`src/rtl/xor_stim_driver.sv`:
```
// Clocked LFSR stimulus driver and flag scoreboard for the XOR/concatenation comparator.
// Optional XOR_STIM_CAPTURE_EN adds first_fail_x, the vector that produced the first flag in a run.
module xor_stim_driver #(
  parameter int unsigned N_VEC = 1024,
  parameter logic [63:0] SEED  = 64'h0123_4567_89AB_CDEF,
  parameter int unsigned CNT_W = 16
) (
  input  logic             clk,
  input  logic             rst,
  input  logic             start,
  input  logic             abort,
  output logic [63:0]      x,
  input  logic             badness,
  input  logic             goodness,
  output logic             busy,
  output logic             done,
  output logic             fail,
  output logic [CNT_W-1:0] vec_cnt,
  output logic [CNT_W-1:0] bad_cnt,
  output logic [CNT_W-1:0] good_cnt
`ifdef XOR_STIM_CAPTURE_EN
  ,
  output logic [63:0]      first_fail_x
`endif
);

  localparam logic [63:0]      SeedEff = (SEED == 64'h0) ? 64'h1 : SEED;
  localparam logic [CNT_W-1:0] CntOne  = CNT_W'(1);
  localparam logic [CNT_W-1:0] LastVec = CNT_W'(N_VEC - 1);

  typedef enum logic [1:0] {StIdle, StRun, StDone} state_e;

  state_e           state_q, state_d;
  logic [63:0]      x_q, x_d;
  logic [CNT_W-1:0] vec_q, vec_d;
  logic [CNT_W-1:0] bad_q, bad_d;
  logic [CNT_W-1:0] good_q, good_d;
  logic             fail_q, fail_d;
  logic [63:0]      lfsr_next;

  assign lfsr_next = {x_q[62:0], x_q[63] ^ x_q[62] ^ x_q[60] ^ x_q[59]};

`ifdef XOR_STIM_CAPTURE_EN
  logic [63:0] ffx_q, ffx_d;
`endif

  always_comb begin
    state_d = state_q;
    x_d     = x_q;
    vec_d   = vec_q;
    bad_d   = bad_q;
    good_d  = good_q;
    fail_d  = fail_q;
`ifdef XOR_STIM_CAPTURE_EN
    ffx_d   = ffx_q;
`endif
    unique case (state_q)
      StIdle, StDone: begin
        if (start) begin
          state_d = StRun;
          x_d     = SeedEff;
          vec_d   = '0;
          bad_d   = '0;
          good_d  = '0;
          fail_d  = 1'b0;
`ifdef XOR_STIM_CAPTURE_EN
          ffx_d   = '0;
`endif
        end
      end
      StRun: begin
        // abort freezes x and counters; start is ignored while running
        if (abort) begin
          state_d = StDone;
        end else begin
          x_d   = lfsr_next;
          vec_d = vec_q + CntOne;
          if (badness)  bad_d  = bad_q + CntOne;
          if (goodness) good_d = good_q + CntOne;
          fail_d = (bad_d != '0) || (good_d != '0);
`ifdef XOR_STIM_CAPTURE_EN
          // fail_q is still clear only if no earlier sample in this run flagged
          if (!fail_q && (badness || goodness)) ffx_d = x_q;
`endif
          if (vec_q == LastVec) state_d = StDone;
        end
      end
      default: state_d = StIdle;
    endcase
  end

  always_ff @(posedge clk or posedge rst) begin
    if (rst) begin
      state_q <= StIdle;
      x_q     <= SeedEff;
      vec_q   <= '0;
      bad_q   <= '0;
      good_q  <= '0;
      fail_q  <= 1'b0;
    end else begin
      state_q <= state_d;
      x_q     <= x_d;
      vec_q   <= vec_d;
      bad_q   <= bad_d;
      good_q  <= good_d;
      fail_q  <= fail_d;
    end
  end

`ifdef XOR_STIM_CAPTURE_EN
  always_ff @(posedge clk or posedge rst) begin
    if (rst) ffx_q <= '0;
    else     ffx_q <= ffx_d;
  end

  assign first_fail_x = ffx_q;
`endif

  assign x        = x_q;
  assign busy     = (state_q == StRun);
  assign done     = (state_q == StDone);
  assign fail     = fail_q;
  assign vec_cnt  = vec_q;
  assign bad_cnt  = bad_q;
  assign good_cnt = good_q;

endmodule

```
`config.mk`:
```
export PLATFORM = asap7
export DESIGN_NAME = xor_stim_driver
export DESIGN_NICKNAME = d
export VERILOG_FILES = /design/src/rtl/xor_stim_driver.sv
export SDC_FILE = /design/constraint.sdc
export NUM_CORES = 1
export LEC_CHECK = 0
export CAP_MARGIN = 20
export CORE_ASPECT_RATIO = 2
export CORE_MARGIN = 1
export CORE_UTILIZATION = 40
export CORNER = TC
export CTS_CLUSTER_SIZE = 28
export DETAILED_ROUTE_END_ITERATION = 10
export DONT_BUFFER_PORTS = 1
export RECOVER_POWER = 50
export SKIP_LAST_GASP = 1
export SYNTH_ARGS = -nofsm -noshare
export SYNTH_HDL_FRONTEND = slang
export SYNTH_SLANG_ARGS = --single-unit
```
`constraint.sdc`:
```
# times in ps, capacitances in fF
create_clock -name clk -period 1110 [get_ports clk]
set_input_delay 222 -clock clk [delete_from_list [all_inputs] [get_ports clk]]
set_output_delay 222 -clock clk [all_outputs]
set_load 2 [all_outputs]
```
* After elaboration in Yosys (flattened, before gate mapping)
Index checks and enable logic that the tools add are counted.
** Cells by class
- Mux-type cells :: 23
- Reduce and logical (&&, ||, !) cells :: 8
- Bitwise operators :: 3
- $add $sub $neg :: 3
- Equality and inequality tests :: 6
** Operators with widths (number)
- 16-bit 2-to-1 mux :: 10
- 64-bit 2-to-1 mux :: 2
- 64-bit case mux with 2 select lines :: 1
- 16-bit case mux with 2 select lines :: 3
- 16-bit by 1-bit adder with 16-bit output (second input constant) :: 3
- 16-bit nonzero test :: 2
- 16-bit by 10-bit == test with 1-bit output (second input constant) :: 1
- 2-bit 2-to-1 mux :: 3
- 2-bit != test (second input constant) :: 2
- 2-bit case mux with 2 select lines :: 1
- 3-bit by 2-bit != test with 1-bit output (second input constant) :: 1
- 3-bit AND reduction :: 1
- 1-bit XOR :: 3
- 2-bit by 1-bit == test with 1-bit output (second input constant) :: 1
- 2-bit == test (second input constant) :: 1
- 2-bit zero test :: 1
- 1-bit 2-to-1 mux :: 2
- 1-bit case mux with 2 select lines :: 1
- 2-bit AND reduction :: 1
- 2-bit nonzero test :: 1
- 2-bit OR reduction :: 1
- 1-bit logical OR :: 1
** Word-level totals
- Input bits :: 6
- Logic and storage cells :: 49
- Output and inout port bits :: 115
- Flip-flop bits (word level) :: 115

* Depth between registers and ports, before layout
Gate-level depths: netlist of run 1.
- Word-level depth :: 8
- Depth in mapped cells :: 9
- Mapped depth without buffers :: 7

* Least setup slack after synthesis of run 1
OpenSTA, ideal clock, no wires.
- Path type :: input -> register
- Start point :: input goodness
- End point :: register fail_q, in the netlist fail
- Arrival time :: 468.3 ps
- Data required time :: 1101.7 ps
- Stages on the path :: 8
- Setup slack :: 633.3 ps
- Buffers on the path :: 1
- Setup time :: 8.3 ps
- Cells stage by stage :: INVx1 > OR4x1 > BUFx6f > OR3x1 > XNOR2x1 > OR4x1 > OR5x1 > OA21x2
** Between the ends
- Longest elaborated chain between the ends :: 7
** RTL lines
- start, declared :: line 14 : input logic goodness,
- 16-bit 2-to-1 mux :: line 79 : if (goodness) good_d = good_q + CntOne;
- 16-bit 2-to-1 mux :: line 73 : if (abort) begin
- 16-bit 2-to-1 mux :: line 57 : unique case (state_q)
- 16-bit nonzero test :: line 80 : fail_d = (bad_d != '0) || (good_d != '0);
- 1-bit logical OR :: line 80
- 1-bit 2-to-1 mux :: line 73
- 1-bit case mux with 2 select lines :: line 57
- end signal, assigned :: line 106 : fail_q <= fail_d;
- end, declared :: line 38 : logic fail_q, fail_d;
Every way passes these cells. The select of a mux whose other input is x is not followed.
A chain may end at the register's enable or synchronous reset.

==> results of run 1 <==
==> registers in the layout (all words and copies together) (netlist names) <==
| name | count |
|---|---|
| x | 64 |
| bad_cnt | 16 |
| good_cnt | 16 |
| vec_cnt | 16 |
| state_q | 2 |
| fail | 1 |
==> final timing paths <==
kind / from / slack [ps] / to
setup / recovery: rst / 469 / x[21]$_DFFE_PP1P_
hold / removal: vec_cnt[9]$_DFFE_PP0P_ / 71 / vec_cnt[9]$_DFFE_PP0P_
setup reg to reg: state_q[1]$_DFFE_PP0P_ / 627 / vec_cnt[1]$_DFFE_PP0P_
hold reg to reg: vec_cnt[9]$_DFFE_PP0P_ / 71 / vec_cnt[9]$_DFFE_PP0P_
max in group clk: abort / 572 / vec_cnt[1]$_DFFE_PP0P_
min in group asynchronous: rst / 271 / vec_cnt[12]$_DFFE_PP0P_
==> routing by layer <==
metal / wire length, µm / up-vias / GRT usage / part of all wire
M6: 0 / 0 / 0 / 0
M2: 615 / 3487 / 0.1690 / 0.31
M3: 1086 / 423 / 0.1857 / 0.55
M1: - / 2192 / - / -
M5: 54 / 0 / 0.02152 / 0.027
M7: 0 / - / 0 / 0
M4: 234 / 66 / 0.04343 / 0.12
==> power groups by stage <==
stage               sequential, mW  clock (mW)  combinational (mW)
floorplan                    0.155           0               0.147
global placement             0.160           0               0.156
detailed placement           0.160           0               0.158
CTS                          0.158       0.133               0.159
global route                 0.159       0.137               0.167
finish                       0.158       0.132               0.158
==> kinds of logic after synthesis <==
kind of cell           synth area share
AO/OA/AOI/OAI                    0.1744
flip-flops                       0.4989
other                         0.0005006
AND/OR/NAND/NOR                  0.1922
buffers and inverters           0.09695
XOR/XNOR                        0.03704
==> placed cells by master, fill, tap and decap left out, drive strengths merged, types with 9 or more instances in the layout <==
cell       Yosys  layout
BUF           37      27
XNOR2         18      18
AO21          78      78
NAND2         14      14
AND3          57      57
INV          127     134
OR4           20      20
OA21          46      46
DFFASRHQN    115     115
TIEHI          1     115
AND2           9       9
OAI21         18      18
OR2           12      12
OR3           55      55
==> layout make-up <==
type / instances / area share
flip-flops and latches: 115 / 0.4402
multi-input cells: 359 / 0.3562
inverters: 127 / 0.05610
tie cells: 115 / 0.05080
well taps: 154 / 0.04535
clock buffers: 23 / 0.04240
clock inverters: 7 / 0.005889
repair buffers: 4 / 0.003092
==> per-stage QoR <==
stage               hold slack [ps]  setup WS, ps  instances    util
floorplan                     62.53         396.4        753       -
global placement              69.10         585.2        874  0.4356
detailed placement            69.67         585.7        874  0.4356
CTS                           70.24         595.2        904  0.4577
global route                  73.34         440.2        904  0.4570
finish                        71.00         468.7        904  0.4570
==> flow_metrics.py, run 1 <==
metrics = {
    "worst_hold_path": {
        "hold_class": "reg2reg",
        "hold_path_depth": 1,
    },
    "final_layout": {
        "area_delta_synth_final_pct": 13.33,
        "finish.net_count": 745,
        "layout.area.seq_um2": 43.59,
        "multi_input_comb_area_um2": 35.27,
        "num-fill-cells": 1109,
        "drive_gt1_frac": 0.1613,
        "area_of_all_placed_cells_without_fillers_um2": 99.03,
        "antenna_cells": 0,
    },
    "setup_path": {
        "crit_type": "in2async",
        "worst-endpoint-required_ps": 1154,
        "cp_slowest_cell": "INVx1",
        "timing.critical_path.cells": "INVx1 > BUFx2",
        "critPathMaxStageDelay_ps": 235,
        "worst-endpoint-arrival_ps": 685,
        "cp-start-kind": "primary input",
        "critical_path.endpoint_type": "async pin",
        "timing.critical_path.depth": 2,
        "cell_type_group_with_the_largest_total_delay_on_the_critical_path": "buffers and inverters",
        "worst_r2r_path_depth": 6,
        "critical_path_peak_fanout": 60,
        "critical_path.n_buffers_inverters": 2,
    },
    "power": {
        "powerDensity_nw_per_um2": 4518,
        "power_frac_clock": 0.294,
        "power.share.combinational": 0.353,
        "vdd_ir_drop_max_uv": 2097,
        "power_frac_seq": 0.353,
        "sw_pwr_mw": 0.1680,
        "power.static_leakage_nw": 69.65,
        "fin_total_pwr_mw": 0.4474,
        "internal-power_mw": 0.2793,
        "switching_share": 0.3756,
    },
    "clocking": {
        "post_cts_hold_buffer_count": 0,
        "post_cts_resize_count": 0,
        "cts-buffers-inserted": 17,
        "clock-root-buffer": "BUFx4",
        "cts_clock_pin_slew_for_the_worst_setup_and_hold_paths_ps": 14,
        "post_cts.repair.setup_buffers": 0,
        "cts_sinks": 115,
        "cts_tree": "built",
        "clock_latency_ps": 86,
        "clk_path_buf_depth": 2,
        "ctsHtreeMaxLevel": 4,
    },
    "synthesis": {
        "ffs_latches_synth": 115,
        "netlist_top_cells_count": "INVx1, DFFASRHQNx1, AO21x1, AND3x1, OR3x1",
        "synth_cell_type_count": 29,
        "synth_top_area_cell": "DFFASRHQNx1",
        "mappedNetlistArea_um2": 87.38,
        "ys.flop_type": "DFFASRHQNx1",
        "synthCells": 639,
        "ys_warn_count": 1,
        "synth_area_leaders": "DFFASRHQNx1, AO21x1, INVx1",
        "synth_most_common_cell": "INVx1",
        "syn_area_per_cell_um2": 0.1367,
        "synth-async-reset-ratio": 1.000,
        "synth-seq-area-share": 0.4989,
        "synth_top_area_frac": 0.4989,
    },
    "timing": {
        "layout_worst_path_cycle_share": 0.5778,
        "report.final.hold_viol_count": 0,
        "post-route-min-period_ps": 641.3,
        "rsz0062_at_grt": "no",
        "timing.clock.skew_ps": 6.585,
        "slew_headroom": -0.8983,
        "setup_tns_ps": 0,
        "least_margin_pin_slew_ps": 607.5,
        "setup_viol_count_final": 0,
        "max_freq_ghz": 1.559,
        "finalMaxSlewViolations": 145,
    },
    "floorplanning": {
        "rows": 77,
        "boundaryPins": 121,
        "floorplan.core_area_um2": 216.7,
        "die_outline_height_um": 22.90,
        "start_util": 0.4033,
        "die_x_um": 12.45,
        "die_area_um2": 285.1,
    },
    "status": {
        "run_status": "finished, violations left",
        "failed_checks": "max-capacitance violations, max-slew violations",
    },
    "global_routing": {
        "grtUsageTotal": 0.08599,
        "grt_start_max_net_pins": 84,
        "first_global_vias": 5792,
        "overflow_left_after_global_routing": 0,
        "grt_pass1_wl_um": 3078,
    },
    "routing": {
        "drt_iter0_drcs": 208,
        "num_vias": 6168,
        "drt_pass1_iterations": 4,
        "drt.antenna.violating_nets": 0,
        "avgViaCountPerCell": 6.823,
        "finalWirelength_um": 1990,
        "drc": 0,
        "wl_per_cell_um": 2.201,
    },
    "placement": {
        "place.gp.congestion": 0.5181,
        "post_dp_cell_area_um2": 94.39,
        "numPortBuffers": 0,
        "place_hpwl_um": 1383,
    },
    "job": {
        "maxCapViolCount": 1,
    },
}
Power figures use the tool's default switching activity.
==> run 2: changes to the inputs <==
==> constraint.sdc (replaced) <==
# times in ps, capacitances in fF
create_clock -name clk -period 590 [get_ports clk]
set_input_delay 118 -clock clk [delete_from_list [all_inputs] [get_ports clk]]
set_output_delay 118 -clock clk [all_outputs]
set_load 2 [all_outputs]
==> run 2 against run 1 <==
  * The run still ends with max-capacitance violations, max-slew violations unresolved
  * Global-route usage increased by 0.14 points
  * Die area unchanged
  * First-iteration DRC count decreased by 64%
  * Hold slack got worse by 28 ps
  * Highest routed layer unchanged
==> flow_metrics.py, run 2 (synthesis gave the netlist of run 1 again) <==
metrics = {
    "routing": {
        "num_vias": 6159,
        "drt_iter0_drcs": 74,
        "wl_per_cell_um": 2.229,
        "drt.antenna.violating_nets": 0,
        "drc": 0,
        "drt_pass1_iterations": 4,
        "avgViaCountPerCell": 6.783,
        "finalWirelength_um": 2024,
    },
    "placement": {
        "dpl_worst_slack_ps": 168.8,
        "dp_cells": 877,
        "place.gp.congestion": 0.5297,
        "numPortBuffers": 0,
        "place_hpwl_um": 1436,
    },
    "global_routing": {
        "grt_start_max_net_pins": 60,
        "overflow_left_after_global_routing": 0,
        "first_global_vias": 5729,
        "grtUsageTotal": 0.08736,
        "grt_pass1_wl_um": 3111,
    },
    "clocking": {
        "clk_path_buf_depth": 2,
        "post_cts_hold_buffer_count": 0,
        "clock-root-buffer": "BUFx4",
        "post_cts.repair.setup_buffers": 0,
        "cts_sinks": 115,
        "ctsHtreeMaxLevel": 4,
        "clock_latency_ps": 84,
        "cts_clock_pin_slew_for_the_worst_setup_and_hold_paths_ps": 14,
        "post_cts_resize_count": 0,
        "cts_tree": "built",
        "cts-buffers-inserted": 17,
    },
    "timing": {
        "rsz0062_at_grt": "no",
        "setup_tns_ps": 0,
        "finalMaxSlewViolations": 59,
        "slew_headroom": -0.8179,
        "setup_viol_count_final": 0,
        "least_margin_pin_slew_ps": 581.7,
        "report.final.hold_viol_count": 0,
        "timing.final.ws_setup_ps": 133.9,
        "timing.clock.skew_ps": 5.046,
        "layout_worst_path_cycle_share": 0.7730,
        "post-route-min-period_ps": 456.1,
        "max_freq_ghz": 2.193,
    },
    "setup_path": {
        "crit_type": "in2async",
        "cp-start-kind": "primary input",
        "critical_path.n_buffers_inverters": 2,
        "critPathMaxStageDelay_ps": 227,
        "worst-endpoint-arrival_ps": 519,
        "cp_slowest_cell": "INVx1",
        "timing.critical_path.cells": "INVx1 > BUFx2",
        "critical_path.endpoint_type": "async pin",
        "cell_type_group_with_the_largest_total_delay_on_the_critical_path": "buffers and inverters",
        "worst-endpoint-required_ps": 653,
        "critical_path_peak_fanout": 58,
    },
    "floorplanning": {
        "die_outline_height_um": 22.90,
        "boundaryPins": 121,
        "floorplan.core_area_um2": 216.7,
        "die_area_um2": 285.1,
        "die_x_um": 12.45,
        "start_util": 0.4033,
        "rows": 77,
    },
    "final_layout": {
        "layout_common_cells": "INVx1, DFFASRHQNx1, TIEHIx1, AO21x1, AND3x1",
        "finish.net_count": 748,
        "final_cells": 908,
        "area_delta_synth_final_pct": 14.45,
        "largest_reg_flops": 64,
        "drive_gt1_frac": 0.1658,
        "num-fill-cells": 1135,
        "layout.cells.most_common": "INVx1",
        "antenna_cells": 0,
    },
    "power": {
        "internal-power_mw": 0.5566,
        "power_frac_seq": 0.340,
        "powerDensity_nw_per_um2": 8716,
        "power.share.combinational": 0.341,
        "power_frac_clock": 0.318,
        "sw_pwr_mw": 0.3150,
        "fin_total_pwr_mw": 0.8716,
        "vdd_ir_drop_max_uv": 3963,
        "power.static_leakage_nw": 71.25,
        "switching_share": 0.3614,
    },
    "job": {
        "maxCapViolCount": 1,
    },
    "worst_hold_path": {
        "hold_class": "in2reg",
    },
    "status": {
        "run_status": "finished, violations left",
        "failed_checks": "max-capacitance violations, max-slew violations",
    },
}
[run 2: per-stage QoR]
step / hold slack (ps) / cell area [µm²] / utilization
3_5_place_dp: 70.48 / 94.70 / 0.4371
3_3_place_gp: 70.61 / 94.70 / 0.4371
2_1_floorplan: 62.53 / 92.38 / -
4_1_cts: 40.21 / 100.2 / 0.4624
6_report: 43.27 / 100.0 / 0.4615
5_1_grt: 38.56 / 100.0 / 0.4615
[run 2: worst paths after layout]
kind                                            to  slack [ps]                     from  cells past startpoint
max in group clk                  fail$_DFFE_PP0P_         182  good_cnt[2]$_DFFE_PP0P_                      7
hold / removal              state_q[1]$_DFFE_PP0P_          43                    start                      2
hold reg to reg             vec_cnt[9]$_DFFE_PP0P_          70   vec_cnt[9]$_DFFE_PP0P_                      1
setup / recovery                  x[0]$_DFFE_PP1P_         134                      rst                      2
min in group asynchronous  vec_cnt[14]$_DFFE_PP0P_         158                      rst                      1
setup reg to reg                  fail$_DFFE_PP0P_         182  good_cnt[2]$_DFFE_PP0P_                      7
[run 2: area by class of cell]
| type | count | area [µm²] | area share |
|---|---|---|---|
| Clock buffer | 26 | 5.118 | 0.05117 |
| Clock inverter | 5 | 0.3791 | 0.003791 |
| Inverter | 127 | 5.555 | 0.05555 |
| Multi-Input combinational cell | 359 | 35.27 | 0.3527 |
| Sequential cell | 115 | 43.59 | 0.4359 |
| Tap cell | 154 | 4.491 | 0.04490 |
| Tie cell | 115 | 5.030 | 0.05030 |
| Timing Repair Buffer | 7 | 0.5686 | 0.005686 |
[run 2: metal layers]
layer,vias up,routed length [µm],GRT usage
M4,75,230,0.04186
M7,-,0,0
M3,379,1078,0.1867
M2,3507,633,0.1687
M5,0,82,0.02963
M1,2198,-,-
M6,0,0,0
[run 2: power groups by stage]
stage	clock [mW]	sequential, mW	combinational, mW
floorplan	0	0.292	0.277
global placement	0	0.300	0.296
detailed placement	0	0.301	0.300
CTS	0.281	0.297	0.301
global route	0.288	0.300	0.315
finish	0.277	0.297	0.297
==> run 3: changes to the inputs <==
--- a/config.mk
+++ b/config.mk
@@ -5,6 +5,7 @@
 export SDC_FILE = /design/constraint.sdc
 export NUM_CORES = 1
 export LEC_CHECK = 0
+export ABC_AREA = 1
 export CAP_MARGIN = 20
 export CORE_ASPECT_RATIO = 2
 export CORE_MARGIN = 1
==> constraint.sdc (replaced) <==
# times in ps, capacitances in fF
create_clock -name clk -period 370 [get_ports clk]
set_input_delay 74 -clock clk [delete_from_list [all_inputs] [get_ports clk]]
set_output_delay 74 -clock clk [all_outputs]
set_load 2 [all_outputs]
==> run 3 against run 2 <==
  * Setup slack worse by 100 ps
  * Largest power group unchanged
  * Non-clock buffer count up 6
  * Wire length shrank 7.6%
  * Sequential power is 60% higher
  * Count of clock-buffer cells in the layout decreased by 1
  * Hold slack lost 33 ps
  * Total power grew 48%
  * The flow finishes with violations (max-slew violations)
==> flow_metrics.py, run 3 <==
metrics = {
    "global_routing": {
        "grt_start_max_net_pins": 77,
        "overflow_left_after_global_routing": 0,
        "grtUsageTotal": 0.07945,
        "grt_pass1_wl_um": 2929,
        "first_global_vias": 5350,
    },
    "synthesis": {
        "synth-async-reset-ratio": 1.000,
        "synth_top_area_cell": "DFFASRHQNx1",
        "mappedNetlistArea_um2": 89.94,
        "synth_most_common_cell": "INVx1",
        "ys_warn_count": 1,
        "syn_area_per_cell_um2": 0.1484,
        "ys.flop_type": "DFFASRHQNx1",
        "netlist_top_cells_count": "INVx1, DFFASRHQNx1, NOR2x1, NAND2x1, AO22x1",
        "synth-seq-area-share": 0.4847,
        "synth_comb_area_leader": "compound AO/OA/AOI/OAI gates",
        "synth_area_leaders": "DFFASRHQNx1, AO22x1, INVx1",
        "synthAdderAreaFrac": 0,
        "synth_top_area_frac": 0.4847,
        "synthSimpleGateAreaFrac": 0.1911,
        "ffs_latches_synth": 115,
        "synthCells": 606,
        "complex_gate_fraction_of_the_synthesized_area": 0.2010,
        "post_synth_xor_area_fraction": 0.03388,
        "synth_cell_type_count": 32,
    },
    "routing": {
        "detail_route_m3_wl_um": 869,
        "m2_wl_um": 718,
        "topRoutingLayerUsed": "M5",
        "drt_pass1_iterations": 3,
        "routed-wl-m4_um": 209,
        "drc": 0,
        "drt.antenna.violating_nets": 0,
        "avgViaCountPerCell": 6.528,
        "wl_per_cell_um": 2.089,
        "drt_iter0_drcs": 100,
        "num_vias": 5843,
        "finalWirelength_um": 1870,
    },
    "setup_path": {
        "critical_path_peak_fanout": 10,
        "cp-endpoint": "busy",
        "worst-endpoint-required_ps": 296,
        "reg2reg_setup_slack_ps": 39,
        "worst_r2r_path_depth": 12,
        "worst-endpoint-arrival_ps": 264,
        "critical_path.endpoint_type": "output port",
        "cp-start-kind": "register",
        "worst_r2r_startpoint": "bad_cnt[0]$_DFFE_PP0P_",
        "timing.rr.end": "fail$_DFFE_PP0P_",
        "crit_type": "reg2out",
        "crit_path_start": "state_q[0]$_DFFE_PP0P_",
    },
    "placement": {
        "numPortBuffers": 0,
        "dp_cells": 862,
        "place_hpwl_um": 1332,
        "place.gp.congestion": 0.5300,
    },
    "timing": {
        "timing.clock.skew_ps": 5.342,
        "rsz0062_at_grt": "no",
        "report.final.hold_viol_count": 0,
        "post-route-min-period_ps": 337.9,
        "least_margin_pin_slew_ps": 436.6,
        "layout_worst_path_cycle_share": 0.9134,
        "finalMaxSlewViolations": 45,
        "setup_viol_count_final": 0,
        "max_freq_ghz": 2.959,
        "setup_tns_ps": 0,
        "fin_hold_ws_ps": 10.58,
        "slew_headroom": -0.3644,
    },
    "clocking": {
        "clk_path_buf_depth": 2,
        "clock-root-buffer": "BUFx4",
        "cts_sinks": 115,
        "cts_tree": "built",
        "cts_clock_pin_slew_for_the_worst_setup_and_hold_paths_ps": 14,
        "clock_latency_ps": 84,
        "cts-buffers-inserted": 17,
        "ctsHtreeMaxLevel": 4,
        "post_cts_resize_count": 0,
    },
    "power": {
        "vdd_ir_drop_max_uv": 4898,
        "powerDensity_nw_per_um2": 12430,
        "power.static_leakage_nw": 66.76,
    },
    "worst_hold_path": {
        "hold_class": "in2reg",
    },
    "final_layout": {
        "postLayoutCoreUtil": 0.4690,
        "finish.net_count": 733,
        "antenna_cells": 0,
        "layout_common_cells": "INVx1, DFFASRHQNx1, TIEHIx1, NOR2x1, NAND2x1",
        "area_delta_synth_final_pct": 15.64,
        "layout.cells.most_common": "INVx1",
        "largest_reg_flops": 64,
        "final_cells": 895,
        "drive_gt1_frac": 0.1529,
    },
    "floorplanning": {
        "die_area_um2": 292.5,
        "rows": 78,
        "die_x_um": 12.60,
        "floorplan.core_area_um2": 221.8,
        "die_outline_height_um": 23.21,
        "start_util": 0.4056,
        "boundaryPins": 121,
    },
    "status": {
        "failed_checks": "max-slew violations",
        "run_status": "finished, violations left",
    },
    "job": {
        "maxCapViolCount": 0,
    },
}
==> run 3: cell count changes in the layout (fill, tap and decap cells not counted), moves of 32 or more <==
cell,delta
AO21x1,-55
NOR2x1,+44
OA21x2,-32
AO22x1,+37
AND3x1,-42
OR3x1,-54
==> run 3: stage by stage <==
step           total power, mW  area (µm²)  setup WS (ps)
6_report                 1.293       104.0          32.06
5_1_grt                  1.344       104.0          17.25
4_1_cts                  1.307       104.1          26.14
3_5_place_dp            0.8754       98.72          40.33
3_3_place_gp            0.8729       98.72          44.46
2_1_floorplan           0.8254       94.95          49.30
==> run 3: cells by family after synthesis <==
| logic type | after synthesis |
|---|---|
| simple gates | 165 |
| flops | 115 |
| buf+inv | 157 |
| xor+xnor | 19 |
| other cells | 1 |
| compound gates | 149 |
==> run 3: worst min-delay path by stage <==
| stage | startpoint | endpoint | slack, ps | depth (start not counted) |
|---|---|---|---|---|
| final | badness | bad_cnt[0]$_DFFE_PP0P_ | 11 | 2 |
| after global routing | badness | bad_cnt[0]$_DFFE_PP0P_ | 4 | 2 |
| after detailed placement | x[49]$_DFFE_PP1P_ | x[49]$_DFFE_PP1P_ | 57 | 1 |
| after floorplan | x[53]$_DFFE_PP1P_ | x[53]$_DFFE_PP1P_ | 55 | 1 |
| after CTS | badness | bad_cnt[0]$_DFFE_PP0P_ | 6 | 2 |
| after global placement | x[27]$_DFFE_PP1P_ | x[27]$_DFFE_PP1P_ | 57 | 1 |
==> run 3: metal layers <==
metal / vias up / GRT usage
M4: 79 / 0.04115
M1: 2097 / -
M2: 3312 / 0.1793
M6: 0 / 0
M7: - / 0
M5: 0 / 0.02449
M3: 355 / 0.1486
==> run 3: final cells by class <==
class                      instances  area, µm²
clock buffer                      25      4.811
clock inverter                     6     0.4520
fill                            1154      117.7
inverter                         132      5.963
multi-input combinational        333      38.32
sequential                       115      43.59
tap                              156      4.549
tie                              115      5.030
timing repair buffer              13      1.298
==> run 3: where the power goes <==
group	total [mW]	internal, mW	switching, mW
combinational	0.390	0.119	0.271
clock	0.427	0.271	0.156
sequential	0.475	0.413	0.0622
==> run 3: worst max-delay path: stages, from the launching register on <==
cell         delay [ps]
DFFASRHQNx1          69
INVx1                24
NAND2x1              20
BUFx3                31
INVx1                36
==> run 3: what timing repair did <==
action                                 in CTS  in global routing
hold buffers                                2                  0
endpoints found under the hold margin      30                  0
setup endpoints to repair                   0                  0
setup buffers                               0                  0
